File: src/rtl/accum_xcel_sched_if.sv
// accum_xcel_sched_if: job-request, accelerator and status signals of the accumulator scheduler
interface accum_xcel_sched_if;
   logic        job_val;
   logic [13:0] job_size;
   logic        job_rdy;
   logic        xcel_go;
   logic [13:0] xcel_size;
   logic        xcel_result_val;
   logic [31:0] xcel_result;
   logic        done_val;
   logic [31:0] done_result;
   logic [15:0] done_cycles;
   logic [31:0] total;
   logic [7:0]  jobs_done;
   logic        busy;
   logic        err;
   modport master (
      output job_val, job_size, xcel_result_val, xcel_result,
      input  job_rdy, xcel_go, xcel_size, done_val, done_result, done_cycles, total, jobs_done, busy, err
   );
   modport slave (
      input  job_val, job_size, xcel_result_val, xcel_result,
      output job_rdy, xcel_go, xcel_size, done_val, done_result, done_cycles, total, jobs_done, busy, err
   );
endinterface

File: src/rtl/accum_xcel_sched.sv
// accum_xcel_sched: queues job sizes and dispatches them one at a time to an accumulator accelerator
module accum_xcel_sched #(
   parameter int DEPTH   = 4,
   parameter int TIMEOUT = 1000
) (
   input logic               clk,
   input logic               rst,
   accum_xcel_sched_if.slave bus
);
   localparam int AW = $clog2(DEPTH);
   typedef enum logic [1:0] {IDLE, RUN, DRAIN} state_t;
   state_t      r_state, w_next;
   logic [13:0] r_q [DEPTH];
   logic [AW-1:0] r_wp, r_rp;
   logic [AW:0] r_cnt;
   logic [13:0] r_size;
   logic [15:0] r_cyc, r_dcyc;
   logic [31:0] r_res, r_tot;
   logic [7:0]  r_jobs;
   logic        r_done, r_err;
   logic        w_full, w_push, w_pop, w_cap, w_tmo;
   assign w_full          = r_cnt == (AW+1)'(DEPTH);
   assign w_push          = bus.job_val && bus.job_rdy;
   assign bus.job_rdy     = rst && !w_full;
   assign bus.xcel_go     = r_state == RUN;
   assign bus.xcel_size   = r_size;
   assign bus.done_val    = r_done;
   assign bus.done_result = r_res;
   assign bus.done_cycles = r_dcyc;
   assign bus.total       = r_tot;
   assign bus.jobs_done   = r_jobs;
   assign bus.busy        = r_state != IDLE || r_cnt != '0;
   assign bus.err         = r_err;
   // state register
   always_ff @(posedge clk) begin
      if (!rst) r_state <= IDLE;
      else      r_state <= w_next;
   end
   // dispatch only from a settled accelerator; a result beats a same-cycle timeout
   always_comb begin
      w_pop  = r_state == IDLE && r_cnt != '0 && !bus.xcel_result_val;
      w_cap  = r_state == RUN && bus.xcel_result_val;
      w_tmo  = r_state == RUN && !bus.xcel_result_val && r_cyc == 16'(TIMEOUT);
      w_next = r_state;
      if (w_pop) w_next = RUN;
      if (w_cap || w_tmo) w_next = DRAIN;
      if (r_state == DRAIN && !bus.xcel_result_val) w_next = IDLE;
   end
   // job FIFO; fullness alone gates acceptance so a same-cycle pop never frees a slot early
   always_ff @(posedge clk) begin
      if (!rst) begin
         r_wp  <= '0;
         r_rp  <= '0;
         r_cnt <= '0;
      end else begin
         if (w_push) begin
            r_q[r_wp] <= bus.job_size;
            r_wp      <= r_wp + 1'b1;
         end
         if (w_pop) r_rp <= r_rp + 1'b1;
         r_cnt <= r_cnt + (AW+1)'(w_push) - (AW+1)'(w_pop);
      end
   end
   // active job size, run-cycle counter, completion capture and sticky timeout flag
   always_ff @(posedge clk) begin
      if (!rst) begin
         r_size <= '0;
         r_cyc  <= '0;
         r_done <= 1'b0;
         r_res  <= '0;
         r_dcyc <= '0;
         r_tot  <= '0;
         r_jobs <= '0;
         r_err  <= 1'b0;
      end else begin
         r_done <= w_cap;
         if (w_pop) begin
            r_size <= r_q[r_rp];
            r_cyc  <= 16'd1;
         end else if (r_state == RUN) begin
            r_cyc <= (r_cyc == 16'hFFFF) ? r_cyc : r_cyc + 16'd1;
         end
         if (w_cap) begin
            r_res  <= bus.xcel_result;
            r_dcyc <= r_cyc;
            r_tot  <= r_tot + bus.xcel_result;
            r_jobs <= r_jobs + 8'd1;
         end
         if (w_tmo) r_err <= 1'b1;
      end
   end
endmodule

File: src/flat_wrapper.sv
// flat-port wrapper written by rule: the top's interface ports become plain ports
module accum_xcel_sched_flat 
#(
   parameter int DEPTH   = 4,
   parameter int TIMEOUT = 1000
)
  (clk, rst, bus_job_val, bus_job_size, bus_xcel_result_val, bus_xcel_result, bus_job_rdy, bus_xcel_go, bus_xcel_size, bus_done_val, bus_done_result, bus_done_cycles, bus_total, bus_jobs_done, bus_busy, bus_err);
  accum_xcel_sched_if bus_i ();
  input logic clk;
  input logic rst;
  input wire logic [$bits(bus_i.job_val)-1:0] bus_job_val;
  input wire logic [$bits(bus_i.job_size)-1:0] bus_job_size;
  input wire logic [$bits(bus_i.xcel_result_val)-1:0] bus_xcel_result_val;
  input wire logic [$bits(bus_i.xcel_result)-1:0] bus_xcel_result;
  output wire logic [$bits(bus_i.job_rdy)-1:0] bus_job_rdy;
  output wire logic [$bits(bus_i.xcel_go)-1:0] bus_xcel_go;
  output wire logic [$bits(bus_i.xcel_size)-1:0] bus_xcel_size;
  output wire logic [$bits(bus_i.done_val)-1:0] bus_done_val;
  output wire logic [$bits(bus_i.done_result)-1:0] bus_done_result;
  output wire logic [$bits(bus_i.done_cycles)-1:0] bus_done_cycles;
  output wire logic [$bits(bus_i.total)-1:0] bus_total;
  output wire logic [$bits(bus_i.jobs_done)-1:0] bus_jobs_done;
  output wire logic [$bits(bus_i.busy)-1:0] bus_busy;
  output wire logic [$bits(bus_i.err)-1:0] bus_err;
  assign bus_i.job_val = bus_job_val;
  assign bus_i.job_size = bus_job_size;
  assign bus_i.xcel_result_val = bus_xcel_result_val;
  assign bus_i.xcel_result = bus_xcel_result;
  assign bus_job_rdy = bus_i.job_rdy;
  assign bus_xcel_go = bus_i.xcel_go;
  assign bus_xcel_size = bus_i.xcel_size;
  assign bus_done_val = bus_i.done_val;
  assign bus_done_result = bus_i.done_result;
  assign bus_done_cycles = bus_i.done_cycles;
  assign bus_total = bus_i.total;
  assign bus_jobs_done = bus_i.jobs_done;
  assign bus_busy = bus_i.busy;
  assign bus_err = bus_i.err;
  accum_xcel_sched #(.DEPTH(DEPTH), .TIMEOUT(TIMEOUT)) u_core (.clk(clk), .rst(rst), .bus(bus_i));
endmodule
File: config.mk
export PLATFORM = ihp-sg13g2
export DESIGN_NAME = accum_xcel_sched_flat
export DESIGN_NICKNAME = d
export VERILOG_FILES = /design/src/rtl/accum_xcel_sched_if.sv /design/src/rtl/accum_xcel_sched.sv /design/src/flat_wrapper.sv
export SDC_FILE = /design/constraint.sdc
export NUM_CORES = 1
export LEC_CHECK = 0
export CORE_MARGIN = 22
export CORE_UTILIZATION = 45
export DETAILED_ROUTE_END_ITERATION = 7
export DONT_BUFFER_PORTS = 1
export SETUP_SLACK_MARGIN = 0.02
export SYNTH_ARGS = -nofsm -noshare
export SYNTH_HDL_FRONTEND = slang
export SYNTH_SLANG_ARGS = --single-unit
File: constraint.sdc
create_clock -name clk -period 3.7 [get_ports clk]
set_clock_uncertainty 0.15 [all_clocks]
set_input_delay 0.74 -clock clk [delete_from_list [all_inputs] [get_ports clk]]
set_output_delay 0.74 -clock clk [all_outputs]
set_load 0.05 [all_outputs]
# Yosys cells after proc, flatten, opt, wreduce, memory -nomap -nowiden
# Memories as Yosys holds them, arrays and structs flattened. A register that Yosys moved wholly into a read port is not among the register bits.
# Cells that the tools add are included.
dict set report classes {
  add_sub_neg 7
  eq_ne 6
  muxes 8
  bitwise_logic 2
  n_reduce_logical 23
}
# operator count
set op_table {}
lappend op_table {{32-bit adder} 1}
lappend op_table {{16-bit by 1-bit adder with 16-bit output (second input constant)} 1}
lappend op_table {{16-bit by 10-bit == test with 1-bit output (second input constant)} 1}
lappend op_table {{16-bit == test (second input constant)} 1}
lappend op_table {{8-bit by 1-bit adder with 8-bit output (second input constant)} 1}
lappend op_table {{1-bit logical AND} 8}
lappend op_table {{1-bit 2-to-1 mux} 6}
lappend op_table {{2-bit nonzero test} 3}
lappend op_table {{2-bit by 1-bit adder with 2-bit output (second input constant)} 2}
lappend op_table {{2-bit 2-to-1 mux} 2}
lappend op_table {{2-bit AND reduction} 2}
lappend op_table {{2-bit OR reduction} 2}
lappend op_table {{3-bit by 1-bit adder with 3-bit output} 1}
lappend op_table {{3-bit == test (second input constant)} 1}
lappend op_table {{1-bit zero test} 3}
lappend op_table {{3-bit nonzero test} 1}
lappend op_table {{3-bit OR reduction} 1}
lappend op_table {{3-bit by 1-bit subtractor with 3-bit output} 1}
lappend op_table {{2-bit by 1-bit == test with 1-bit output (second input constant)} 1}
lappend op_table {{2-bit == test (second input constant)} 1}
lappend op_table {{2-bit zero test} 1}
lappend op_table {{1-bit logical OR} 2}
lappend op_table {{2-bit by 1-bit != test with 1-bit output (second input constant)} 1}
lappend op_table {{1-bit inverter} 2}
dict set report word_totals {
  reg_bits 115
  ramBits 56
  input_bits 50
  out_inout_bits 107
  word_cells 60
  memories 1
}
# name depth word_bits rd rd_clocked_by_memory_dff write_ports line
set memory_table {}
lappend memory_table {u_core.r_q 4 14 1 1 1 accum_xcel_sched.sv:13} ;# logic [13:0] r_q [DEPTH];

# Logic depth before layout (Yosys ltp)
# Gate-level depths: netlist of run 1.
dict set report depth {
  word_depth 7
  depth_mapped 16
  depth_no_buf 13
}

# Worst setup path after synthesis of run 1
# No wires, ideal clock.
dict set report synth_path {
  path_type {input-to-reg}
  start {in bus_xcel_result[12]}
  end {reg u_core.r_tot[30] (netlist: u_core.bus.total[30])}
  setup_time_ns 0.122
  t_arrival_ns 2.557
  required_ns 3.428
  slack_ns 0.871
  path_stages 15
  path_buffers 2
  path_cell_list {buf_8 xnor2_1 nor4_2 and4_1 a221oi_1 buf_4 nand3_1 nand4_1 o21ai_1 a21o_2 a22oi_1 or2_1 or3_1 a21oi_2 mux2_1}
}
dict set report synth_via {
  elab_chain_cells 1
}
# element line
set synth_rtl {}
lappend synth_rtl {{start: declaration} flat_wrapper.sv:14} ;# input wire logic [$bits(bus_i.xcel_result)-1:0] bus_xcel_result;
lappend synth_rtl {{32-bit adder} accum_xcel_sched.sv:86} ;# r_tot <= r_tot + bus.xcel_result;
lappend synth_rtl {{end signal: assignment} accum_xcel_sched.sv:86}
lappend synth_rtl {{end: declaration} accum_xcel_sched.sv:18} ;# logic [31:0] r_res, r_tot;
# No other way between the ends.
# A chain may end at the register's enable or synchronous reset.

# Worst setup path in the final report of run 1
dict set report layout_path {
  start {reg u_core.r_tot[1] (netlist: u_core.bus.total[1])}
  end {reg u_core.r_tot[31] (netlist: u_core.bus.total[31])}
}
dict set report layout_via {
  elab_chain_cells 1
}
# element line
set layout_rtl {}
lappend layout_rtl {{32-bit adder} accum_xcel_sched.sv:86}
# No other way between the ends.

==> results of run 1 <==
## sequential cells by signal (all words and copies together) (netlist names), 2 cells and up
name                    cells
u_core.bus.total           32
u_core.r_wp                 2
u_core.r_cyc               16
u_core.bus.jobs_done        8
u_core.r_state              2
u_core.r_cnt                3
u_core.bus.xcel_size       14
u_core.bus.done_cycles     16
u_core.bus.done_result     32
u_core.r_rp                 2
u_core.r_q                 56
## layout make-up
cell class | instances | area [µm²] | area share [%]
sequential | 185 | 9060 | 44.6
multi-input combinational | 738 | 7830 | 38.5
clock buffer | 49 | 1500 | 7.40
tie | 185 | 1340 | 6.61
timing repair buffer | 55 | 403 | 1.98
inverter | 25 | 136 | 0.670
clock inverter | 7 | 38.1 | 0.188
## layout by cell type, fill, tap and decap left out, types with 14 or more instances in the layout
cell type	n
a21oi_1	88
and2_1	21
buf_1	53
buf_16	16
buf_8	33
dfrbpq_1	185
inv_1	32
mux2_1	62
mux4_1	14
nand2_1	149
nand3_1	21
nor2_1	132
nor3_1	17
o21ai_1	51
or2_1	24
tiehi	185
xnor2_1	55
xor2_1	26
## through the flow
stage               setup slack [ns]  cells  instance area, µm²
floorplan                      0.871   1217               19100
global placement               0.607   1188               18800
detailed placement             0.548   1188               18800
CTS                            0.792   1244               20300
global route                   0.583   1244               20300
finish                         0.828   1244               20300
## metal layers
layer / vias to the layer above / wire length, µm / global-route usage, %
Metal1: 3848 / - / -
Metal2: 3120 / 17800 / 18.1
Metal3: 72 / 14500 / 11.8
Metal4: 0 / 352 / 0
Metal5: - / 0 / 0
## kinds of logic after synthesis
kind of cell | count (synthesis) | synth area share (%)
mux | 76 | 9.34
buf+inv | 109 | 4.84
other cells | 1 | 0.0409
flops | 185 | 51.0
simple gates | 411 | 18.8
compound gates | 170 | 9.34
xor+xnor | 81 | 6.62
## worst max-delay path: stages (launching register included)
cell and delay (ns):
dfrbpq_1 0.38, a22oi_1 0.15, or2_1 0.16, a221oi_1 0.29, o21ai_1 0.28, nand3_1 0.09, nand4_1 0.19, o21ai_1 0.23
a21o_2 0.17, a22oi_1 0.10, or2_1 0.15, a221oi_1 0.18, nand2b_2 0.08, mux2_1 0.15
## where the power goes
group          switching [mW]  internal, mW
Clock                   0.631          1.29
Sequential              0.113          2.92
Combinational           0.156         0.162
Total                   0.899          4.37
## worst min path at each step
stage / start / endpoint / cells past startpoint
4_1_cts: u_core.r_q[0][10]$_DFFE_PP_ / u_core.r_q[0][10]$_DFFE_PP_ / 1
3_3_place_gp: u_core.r_cyc[8]$_SDFFE_PP0P_ / u_core.bus.done_cycles[8]$_SDFFE_PN0P_ / 2
6_report: u_core.r_q[2][7]$_DFFE_PP_ / u_core.r_q[2][7]$_DFFE_PP_ / 1
5_1_grt: u_core.r_q[3][11]$_DFFE_PP_ / u_core.r_q[3][11]$_DFFE_PP_ / 1
2_1_floorplan: u_core.r_cyc[15]$_SDFFE_PP0P_ / u_core.r_cyc[15]$_SDFFE_PP0P_ / 2
3_5_place_dp: u_core.r_cyc[8]$_SDFFE_PP0P_ / u_core.bus.done_cycles[8]$_SDFFE_PN0P_ / 2
==> run_results.csv, run 1 <==
group,metric,value,unit
layout,antennaDiodeCount,0,
floorplan,die_area,58900,µm²
synth,ys_top_cells_by_count,"185 x dfrbpq_1, 149 x nand2_1, 132 x nor2_1",
run_status,violations,"fanout limit",
synth,synth.top_cell.area_share,51.0,%
sta,drv_slew,0,
sta,finalSetupTns,0,ns
sta,whs,0.165,ns
route,first_pass_iters,6,
setup_path,r2r_start,"u_core.bus.total[1]$_SDFFE_PN0P_",
synth,ys_seq_area_share,51.0,%
floorplan,tapCellCount,0,
synth,yosysWarnings,1,
setup_path,endpoint,"u_core.bus.total[31]$_SDFFE_PN0P_",
synth,syn_area,17800,µm²
floorplan,core.rowCount,52,
floorplan,pin_count,157,
clock_network,cts_hold_buf,0,
synth,synth_top_area_cell,"dfrbpq_1",
setup_path,cp.arrival,2.97,ns
setup_path,r2r_slack,0.83,ns
layout,drive_gt1_share,4.82,%
setup_path,cp.required,3.80,ns
setup_path,startpoint,"u_core.bus.total[1]$_SDFFE_PN0P_",
clock_network,clockRootBuffer,"buf_8",
clock_network,insertion_delay,0.37,ns
clock_network,clk_pin_slew,0.03,ns
clock_network,cts_max_level,5,
run,drv_cap,0,
route,drt-vias-per-instance,5.66,
setup_path,regToRegEndpoint,"u_core.bus.total[31]$_SDFFE_PN0P_",
layout,nets,1289,
route,drt-total-wl,32600,µm
pwr,vdd_drop_max,0.00440,V
setup_path,path_max_fanout,5,
route,drc,0,
clock_network,cts_sinks,185,
setup_path,rr_worst_depth,13,
placed_design,gp_congestion,0.523,
sta,relSlewSlack,74.3,%
clock_network,cts_tree,"built",
layout,areaGrowthSynthToFinish,14.4,%
route,drtIter0Drc,267,
pwr,p_leak,1260,nW
setup_path,critPathKind,"flop to flop",
clock_network,cts_resized,0,
placed_design,dpl.hpwl,25100,µm
clock_network,postCtsSetupBuffers,0,
global_routing,grt_pass1_wl,50200,µm
floorplan,start_util,45.6,%
synth,ys_types,39,
sta,worstMarginPinSlew,0.644,ns
pwr,p_per_area,259,nW/µm²
synth,synth_cells,1033,
global_routing,grt_overflow,0,
global_routing,track_usage,7.31,%
setup_path,end_kind,"flop",
layout,fillers,2202,
floorplan,coreArea,39000,µm²
synth,avgSynthCellArea,17.2,µm²
placed_design,io_buffers,0,
sta,finalSetupViolations,0,
layout,final_util,52.1,%
run_status,status,"finished with violations",
route,routedWlPerCell,26.2,µm
synth,synth-seq-cells,185,
floorplan,die_w,243,µm
sta,hold_viol,0,
route,drtAntennaViolNets,0,
clock_network,numCtsBuffers,49,
setup_path,critPathLaunchType,"flop",
synth,synth_most_common_cell,"dfrbpq_1",
worst_hold_path,hold_class,"flop to flop",
sta,min_period,2.87,ns
global_routing,grt_pass1_vias,7291,
global_routing,grt_max_degree,17,
synth,synth_area_leaders,"dfrbpq_1 51%, mux2_1 6.3%, nand2_1 6.1%",
pwr,power,5.27,mW
sta,drv_fanout,1,
global_routing,antenna_found_initial,0,
clock_network,clockBufferDepth,3,
floorplan,die_y,243,µm
route,vias,7040,
sta,rsz0062_at_grt,"no",
synth,synthFlopType,"dfrbpq_1",
sta,max_freq,348,MHz
sta,fin_crit_sh,77.6,%
Note: power is estimated with default switching activity, not from simulation.
==> run 2: changes to the inputs <==
==> constraint.sdc (replaced) <==
create_clock -name clk -period 2.72 [get_ports clk]
set_clock_uncertainty 0.15 [all_clocks]
set_input_delay 0.544 -clock clk [delete_from_list [all_inputs] [get_ports clk]]
set_output_delay 0.544 -clock clk [all_outputs]
set_load 0.05 [all_outputs]
==> run 2 against run 1 <==
Against the previous run: the flow still finishes with violations (fanout limit); die area stayed put; via count is 2.7% higher; design area is 1.4% higher; final cell count is 3.1% higher; global-route usage is 0.11 points higher; highest routed layer unchanged.
==> run_results.csv, run 2 (synthesis results as in run 1) <==
group,metric,value,unit
run_status,status,"finished with violations",
run_status,violations,"fanout limit",
sta,max_freq,399,MHz
global_routing,grt_overflow,0,
setup_path,path_max_fanout,7,
sta,relSlewSlack,83.9,%
pwr,p_leak,1250,nW
setup_path,critPathLaunchType,"flop",
setup_path,regToRegEndpoint,"u_core.bus.total[31]$_SDFFE_PN0P_",
sta,fin_ws,0.214,ns
clock_network,clockBufferDepth,3,
sta,worstMarginPinSlew,0.404,ns
setup_path,r2r_slack,0.21,ns
layout,final_util,52.9,%
floorplan,tapCellCount,0,
layout,largest_reg_flops,56,
clock_network,cts_max_level,5,
layout,design_area,20600,µm²
worst_hold_path,hold_class,"primary input to flop",
placed_design,dpl_cell_area,19100,µm²
route,drt-total-wl,33000,µm
floorplan,core.rowCount,52,
global_routing,track_usage,7.42,%
global_routing,grt_max_degree,17,
layout,antennaDiodeCount,0,
setup_path,path_cells,"xnor2_1, nor4_2, and3_1, o21ai_1, nand3_1, nand4_1, buf_2, o21ai_1, buf_1, a21o_2, a22oi_1, nor4_1, mux2_1, nand2b_2, mux2_1",
worst_hold_path,hold_depth,1,
placed_design,dpl.hpwl,25600,µm
sta,finalSetupViolations,0,
pwr,vdd_drop_max,0.0101,V
setup_path,rr_worst_depth,15,
clock_network,cts_resized,0,
clock_network,insertion_delay,0.37,ns
sta,fin_crit_sh,92.1,%
placed_design,gp_congestion,0.525,
layout,areaGrowthSynthToFinish,16.1,%
layout,nets,1328,
setup_path,crit_cells,15,
sta,drv_fanout,1,
run,drv_cap,0,
setup_path,r2r_start,"u_core.bus.total[10]$_SDFFE_PN0P_",
setup_path,crit_family,"simple AND/OR/NAND/NOR gates",
setup_path,cp.required,2.83,ns
clock_network,clk_pin_slew,0.03,ns
floorplan,coreArea,39000,µm²
layout,most-common-layout-cells,"185 x dfrbpq_1, 185 x tiehi, 149 x nand2_1",
pwr,p_per_area,349,nW/µm²
setup_path,startpoint,"u_core.bus.total[10]$_SDFFE_PN0P_",
placed_design,pre_cts_ws,-0.0706,ns
floorplan,die_w,243,µm
setup_path,critPathKind,"flop to flop",
pwr,power,7.19,mW
route,drtAntennaViolNets,0,
clock_network,cts_hold_buf,0,
route,drt-vias-per-instance,5.64,
route,first_pass_iters,4,
floorplan,start_util,45.6,%
layout,drive_gt1_share,4.91,%
sta,drv_slew,0,
sta,finalSetupTns,0,ns
setup_path,end_kind,"flop",
setup_path,slowest_delay,0.26,ns
sta,hold_viol,0,
setup_path,cp_num_buf_inv,2,
setup_path,slowest_stage,"dfrbpq_1",
clock_network,postCtsSetupBuffers,0,
setup_path,cp.arrival,2.61,ns
global_routing,grt_pass1_vias,7513,
route,routedWlPerCell,25.7,µm
route,drtIter0Drc,275,
clock_network,cts_tree,"built",
sta,min_period,2.51,ns
floorplan,pin_count,157,
global_routing,antenna_found_initial,0,
placed_design,io_buffers,0,
setup_path,endpoint,"u_core.bus.total[31]$_SDFFE_PN0P_",
floorplan,die_y,243,µm
clock_network,clockRootBuffer,"buf_8",
clock_network,numCtsBuffers,49,
global_routing,grt_pass1_wl,51000,µm
layout,regMostFlops,"u_core.r_q",
sta,rsz0062_at_grt,"no",
floorplan,die_area,58900,µm²
route,drc,0,
route,vias,7231,
clock_network,cts_sinks,185,
## run 2: cell types whose count changed in the layout (fill, tap and decap cells not counted), sizes merged
cell	delta
buf	+39
## run 2: per-layer routing
metal | vias to the layer above | track usage, % | wire length [µm]
Metal5 | - | 0 | 0
Metal4 | 0 | 0.0896 | 536
Metal3 | 77 | 11.8 | 14700
Metal1 | 3936 | - | -
Metal2 | 3218 | 18.5 | 17800
## run 2: area by class of cell
type,instances,area (µm²)
clock inverter,7,38.1
multi-input combinational,738,7830
tie,185,1340
timing repair buffer,94,697
clock buffer,49,1500
fill,2159,18400
inverter,25,136
sequential,185,9060
## run 2: how the worst min path moves through the flow
| stage | start | end |
|---|---|---|
| finish | rst | u_core.r_state[1]$_SDFFE_PP0P_ |
| global route | rst | u_core.r_state[1]$_SDFFE_PP0P_ |
| CTS | rst | u_core.r_cyc[0]$_SDFFE_PN0P_ |
| detailed placement | u_core.r_q[0][9]$_DFFE_PP_ | u_core.r_q[0][9]$_DFFE_PP_ |
| global placement | u_core.r_q[0][4]$_DFFE_PP_ | u_core.r_q[0][4]$_DFFE_PP_ |
| floorplan | u_core.r_cyc[15]$_SDFFE_PP0P_ | u_core.r_cyc[15]$_SDFFE_PP0P_ |
## run 2: metrics by stage
stage | hold slack, ns | std cells
2_1_floorplan | 0.141 | 1217
3_3_place_gp | 0.158 | 1227
3_5_place_dp | 0.160 | 1227
4_1_cts | 0.105 | 1283
5_1_grt | 0.0720 | 1283
6_report | 0.108 | 1283
## run 2: power breakdown
part	internal [mW]	switching (mW)	total (mW)
Clock	1.75	0.873	2.63
Sequential	3.97	0.142	4.11
Combinational	0.226	0.227	0.453
Total	5.94	1.24	7.19
==> run 3: changes to the inputs <==
==> constraint.sdc (replaced) <==
create_clock -name clk -period 3.06 [get_ports clk]
set_clock_uncertainty 0.15 [all_clocks]
set_input_delay 0.612 -clock clk [delete_from_list [all_inputs] [get_ports clk]]
set_output_delay 0.612 -clock clk [all_outputs]
set_load 0.05 [all_outputs]
==> run 3 against run 2 <==
Against the previous run: the run still ends with fanout limit unresolved; utilization fell by 0.52 points; count of clock-buffer cells in the layout stayed put; global-route usage decreased by 0.062 points; critical path type unchanged; critical endpoint unchanged; highest routed layer unchanged.
==> run_results.csv, run 3 (synthesis results as in run 1) <==
group,metric,value,unit
run_status,status,"finished with violations",
run_status,violations,"fanout limit",
layout,fillers,2187,
clock_network,cts_sinks,185,
route,vias,7128,
floorplan,die_area,58900,µm²
sta,fin_ws,0.284,ns
clock_network,cts_max_level,5,
global_routing,gr-usage-metal2,18.7,%
pwr,switching_share,17.3,%
layout,regMostFlops,"u_core.r_q",
run,drv_cap,0,
floorplan,pin_count,157,
route,drc,0,
pwr,power,6.39,mW
floorplan,tapCellCount,0,
setup_path,critPathKind,"flop to flop",
sta,worstMarginPinSlew,0.420,ns
clock_network,cts_hold_buf,0,
layout,multi_input_area,7830,µm²
layout,nets,1301,
floorplan,coreArea,39000,µm²
global_routing,grt_overflow,0,
worst_hold_path,hold_class,"flop to flop",
global_routing,antenna_found_initial,0,
layout,design_area,20400,µm²
placed_design,dp.cells,1199,
layout,largest_reg_flops,56,
setup_path,end_kind,"flop",
route,first_pass_iters,4,
floorplan,die_y,243,µm
setup_path,cp.required,3.16,ns
global_routing,metal3_usage,11.5,%
setup_path,slowest_stage,"dfrbpq_1",
clock_network,insertion_delay,0.37,ns
sta,relSlewSlack,83.3,%
sta,finalSetupTns,0,ns
layout,finalNonFillerCells,1256,
layout,regArea,9060,µm²
route,drtAntennaViolNets,0,
global_routing,grt_pass1_vias,7260,
sta,whs,0.165,ns
layout,most-common-layout-cells,"185 x dfrbpq_1, 185 x tiehi, 149 x nand2_1",
global_routing,track_usage,7.35,%
setup_path,critPathLaunchType,"flop",
sta,fin_crit_sh,90.7,%
sta,drv_slew,0,
global_routing,gr-usage-metal4,0,%
pwr,p_per_area,313,nW/µm²
setup_path,path_cells,"xnor2_1, nor4_2, and4_1, a221oi_1, nand3_1, nand4_1, o21ai_1, a21o_2, a22oi_1, nor4_1, mux2_1, nand2b_2, mux2_1",
sta,min_period,2.78,ns
layout,drive_gt1_share,4.78,%
pwr,p_sw,1.11,mW
clock_network,clk_pin_slew,0.03,ns
layout,antennaDiodeCount,0,
sta,rsz0062_at_grt,"no",
placed_design,io_buffers,0,
layout,final_util,52.4,%
route,drt-total-wl,32900,µm
setup_path,cp_num_buf_inv,0,
placed_design,dpl.hpwl,25400,µm
global_routing,grt_pass1_wl,50300,µm
global_routing,grt_max_degree,17,
setup_path,crit_path_frequent_cell,"mux2_1",
clock_network,numCtsBuffers,49,
clock_network,cts_tree,"built",
sta,drv_fanout,1,
global_routing,grt-busiest-layer,"Metal2",
clock_network,clockBufferDepth,3,
route,drt-vias-per-instance,5.68,
floorplan,die_w,243,µm
pwr,p_clk_share,36.5,%
clock_network,clockRootBuffer,"buf_8",
placed_design,pre_cts_ws,0.0237,ns
route,routedWlPerCell,26.2,µm
pwr,p_int,5.28,mW
pwr,pwr-share-comb,6.1,%
pwr,vdd_drop_max,0.00704,V
setup_path,slowest_delay,0.43,ns
placed_design,gp_congestion,0.523,
clock_network,cts_resized,0,
setup_path,crit_family,"simple AND/OR/NAND/NOR gates",
pwr,pwr-share-seq,57.3,%
pwr,p_leak,1260,nW
floorplan,start_util,45.6,%
sta,max_freq,360,MHz
sta,hold_viol,0,
placed_design,dpl_cell_area,18800,µm²
setup_path,cp.arrival,2.88,ns
sta,finalSetupViolations,0,
layout,areaGrowthSynthToFinish,14.9,%
route,drtIter0Drc,286,
setup_path,path_max_fanout,8,
floorplan,core.rowCount,52,
-- run 3: changes by cell type in the layout (fill, tap and decap cells not counted) --
cell,before,now
buf_2,4,1
buf_1,89,65
-- run 3: worst reg2reg max path, delay by kind of cell (launching register included) --
family	cells	stage delay (ns)
DFF	1	0.43
muxes	2	0.30
and+or+nand+nor	6	0.98
xor gates and xnor gates	1	0.18
AOI/OAI and AO/OA	4	0.63
-- run 3: path summary, 6_finish.rpt --
| check | cells past startpoint | startpoint | end | slack (ns) |
|---|---|---|---|---|
| max | 13 | u_core.bus.total[10]$_SDFFE_PN0P_ | u_core.bus.total[31]$_SDFFE_PN0P_ | 0.28 |
| max reg2reg | 13 | u_core.bus.total[10]$_SDFFE_PN0P_ | u_core.bus.total[31]$_SDFFE_PN0P_ | 0.28 |
| min | 1 | u_core.r_q[3][0]$_DFFE_PP_ | u_core.r_q[3][0]$_DFFE_PP_ | 0.16 |
| min reg2reg | 1 | u_core.r_q[3][0]$_DFFE_PP_ | u_core.r_q[3][0]$_DFFE_PP_ | 0.16 |
-- run 3: what timing repair did --
| action | 4_1_cts | 5_1_grt |
|---|---|---|
| endpoints found under the hold margin | 0 | 0 |
| setup buffers | 0 | 1 |
| setup endpoints to repair | 0 | 2 |
-- run 3: area by class of cell --
type / count / area share (%)
Inverter: 25 / 0.667
Sequential cell: 185 / 44.4
Tie cell: 185 / 6.58
Clock inverter: 7 / 0.187
Multi-Input combinational cell: 738 / 38.4
Clock buffer: 49 / 7.37
Timing Repair Buffer: 67 / 2.43
-- run 3: power groups by stage --
stage          Combinational (mW)  Sequential [mW]  Clock, mW
2_1_floorplan               0.345             3.65          0
3_3_place_gp                0.382             3.69          0
3_5_place_dp                0.390             3.69          0
4_1_cts                     0.393             3.66       2.37
5_1_grt                     0.434             3.68       2.47
6_report                    0.393             3.66       2.33
-- run 3: per-layer routing --
layer,part of all wire (%),wire length (µm)
Metal4,0.78,256
Metal3,44,14400
Metal2,55,18200
Metal5,0,0
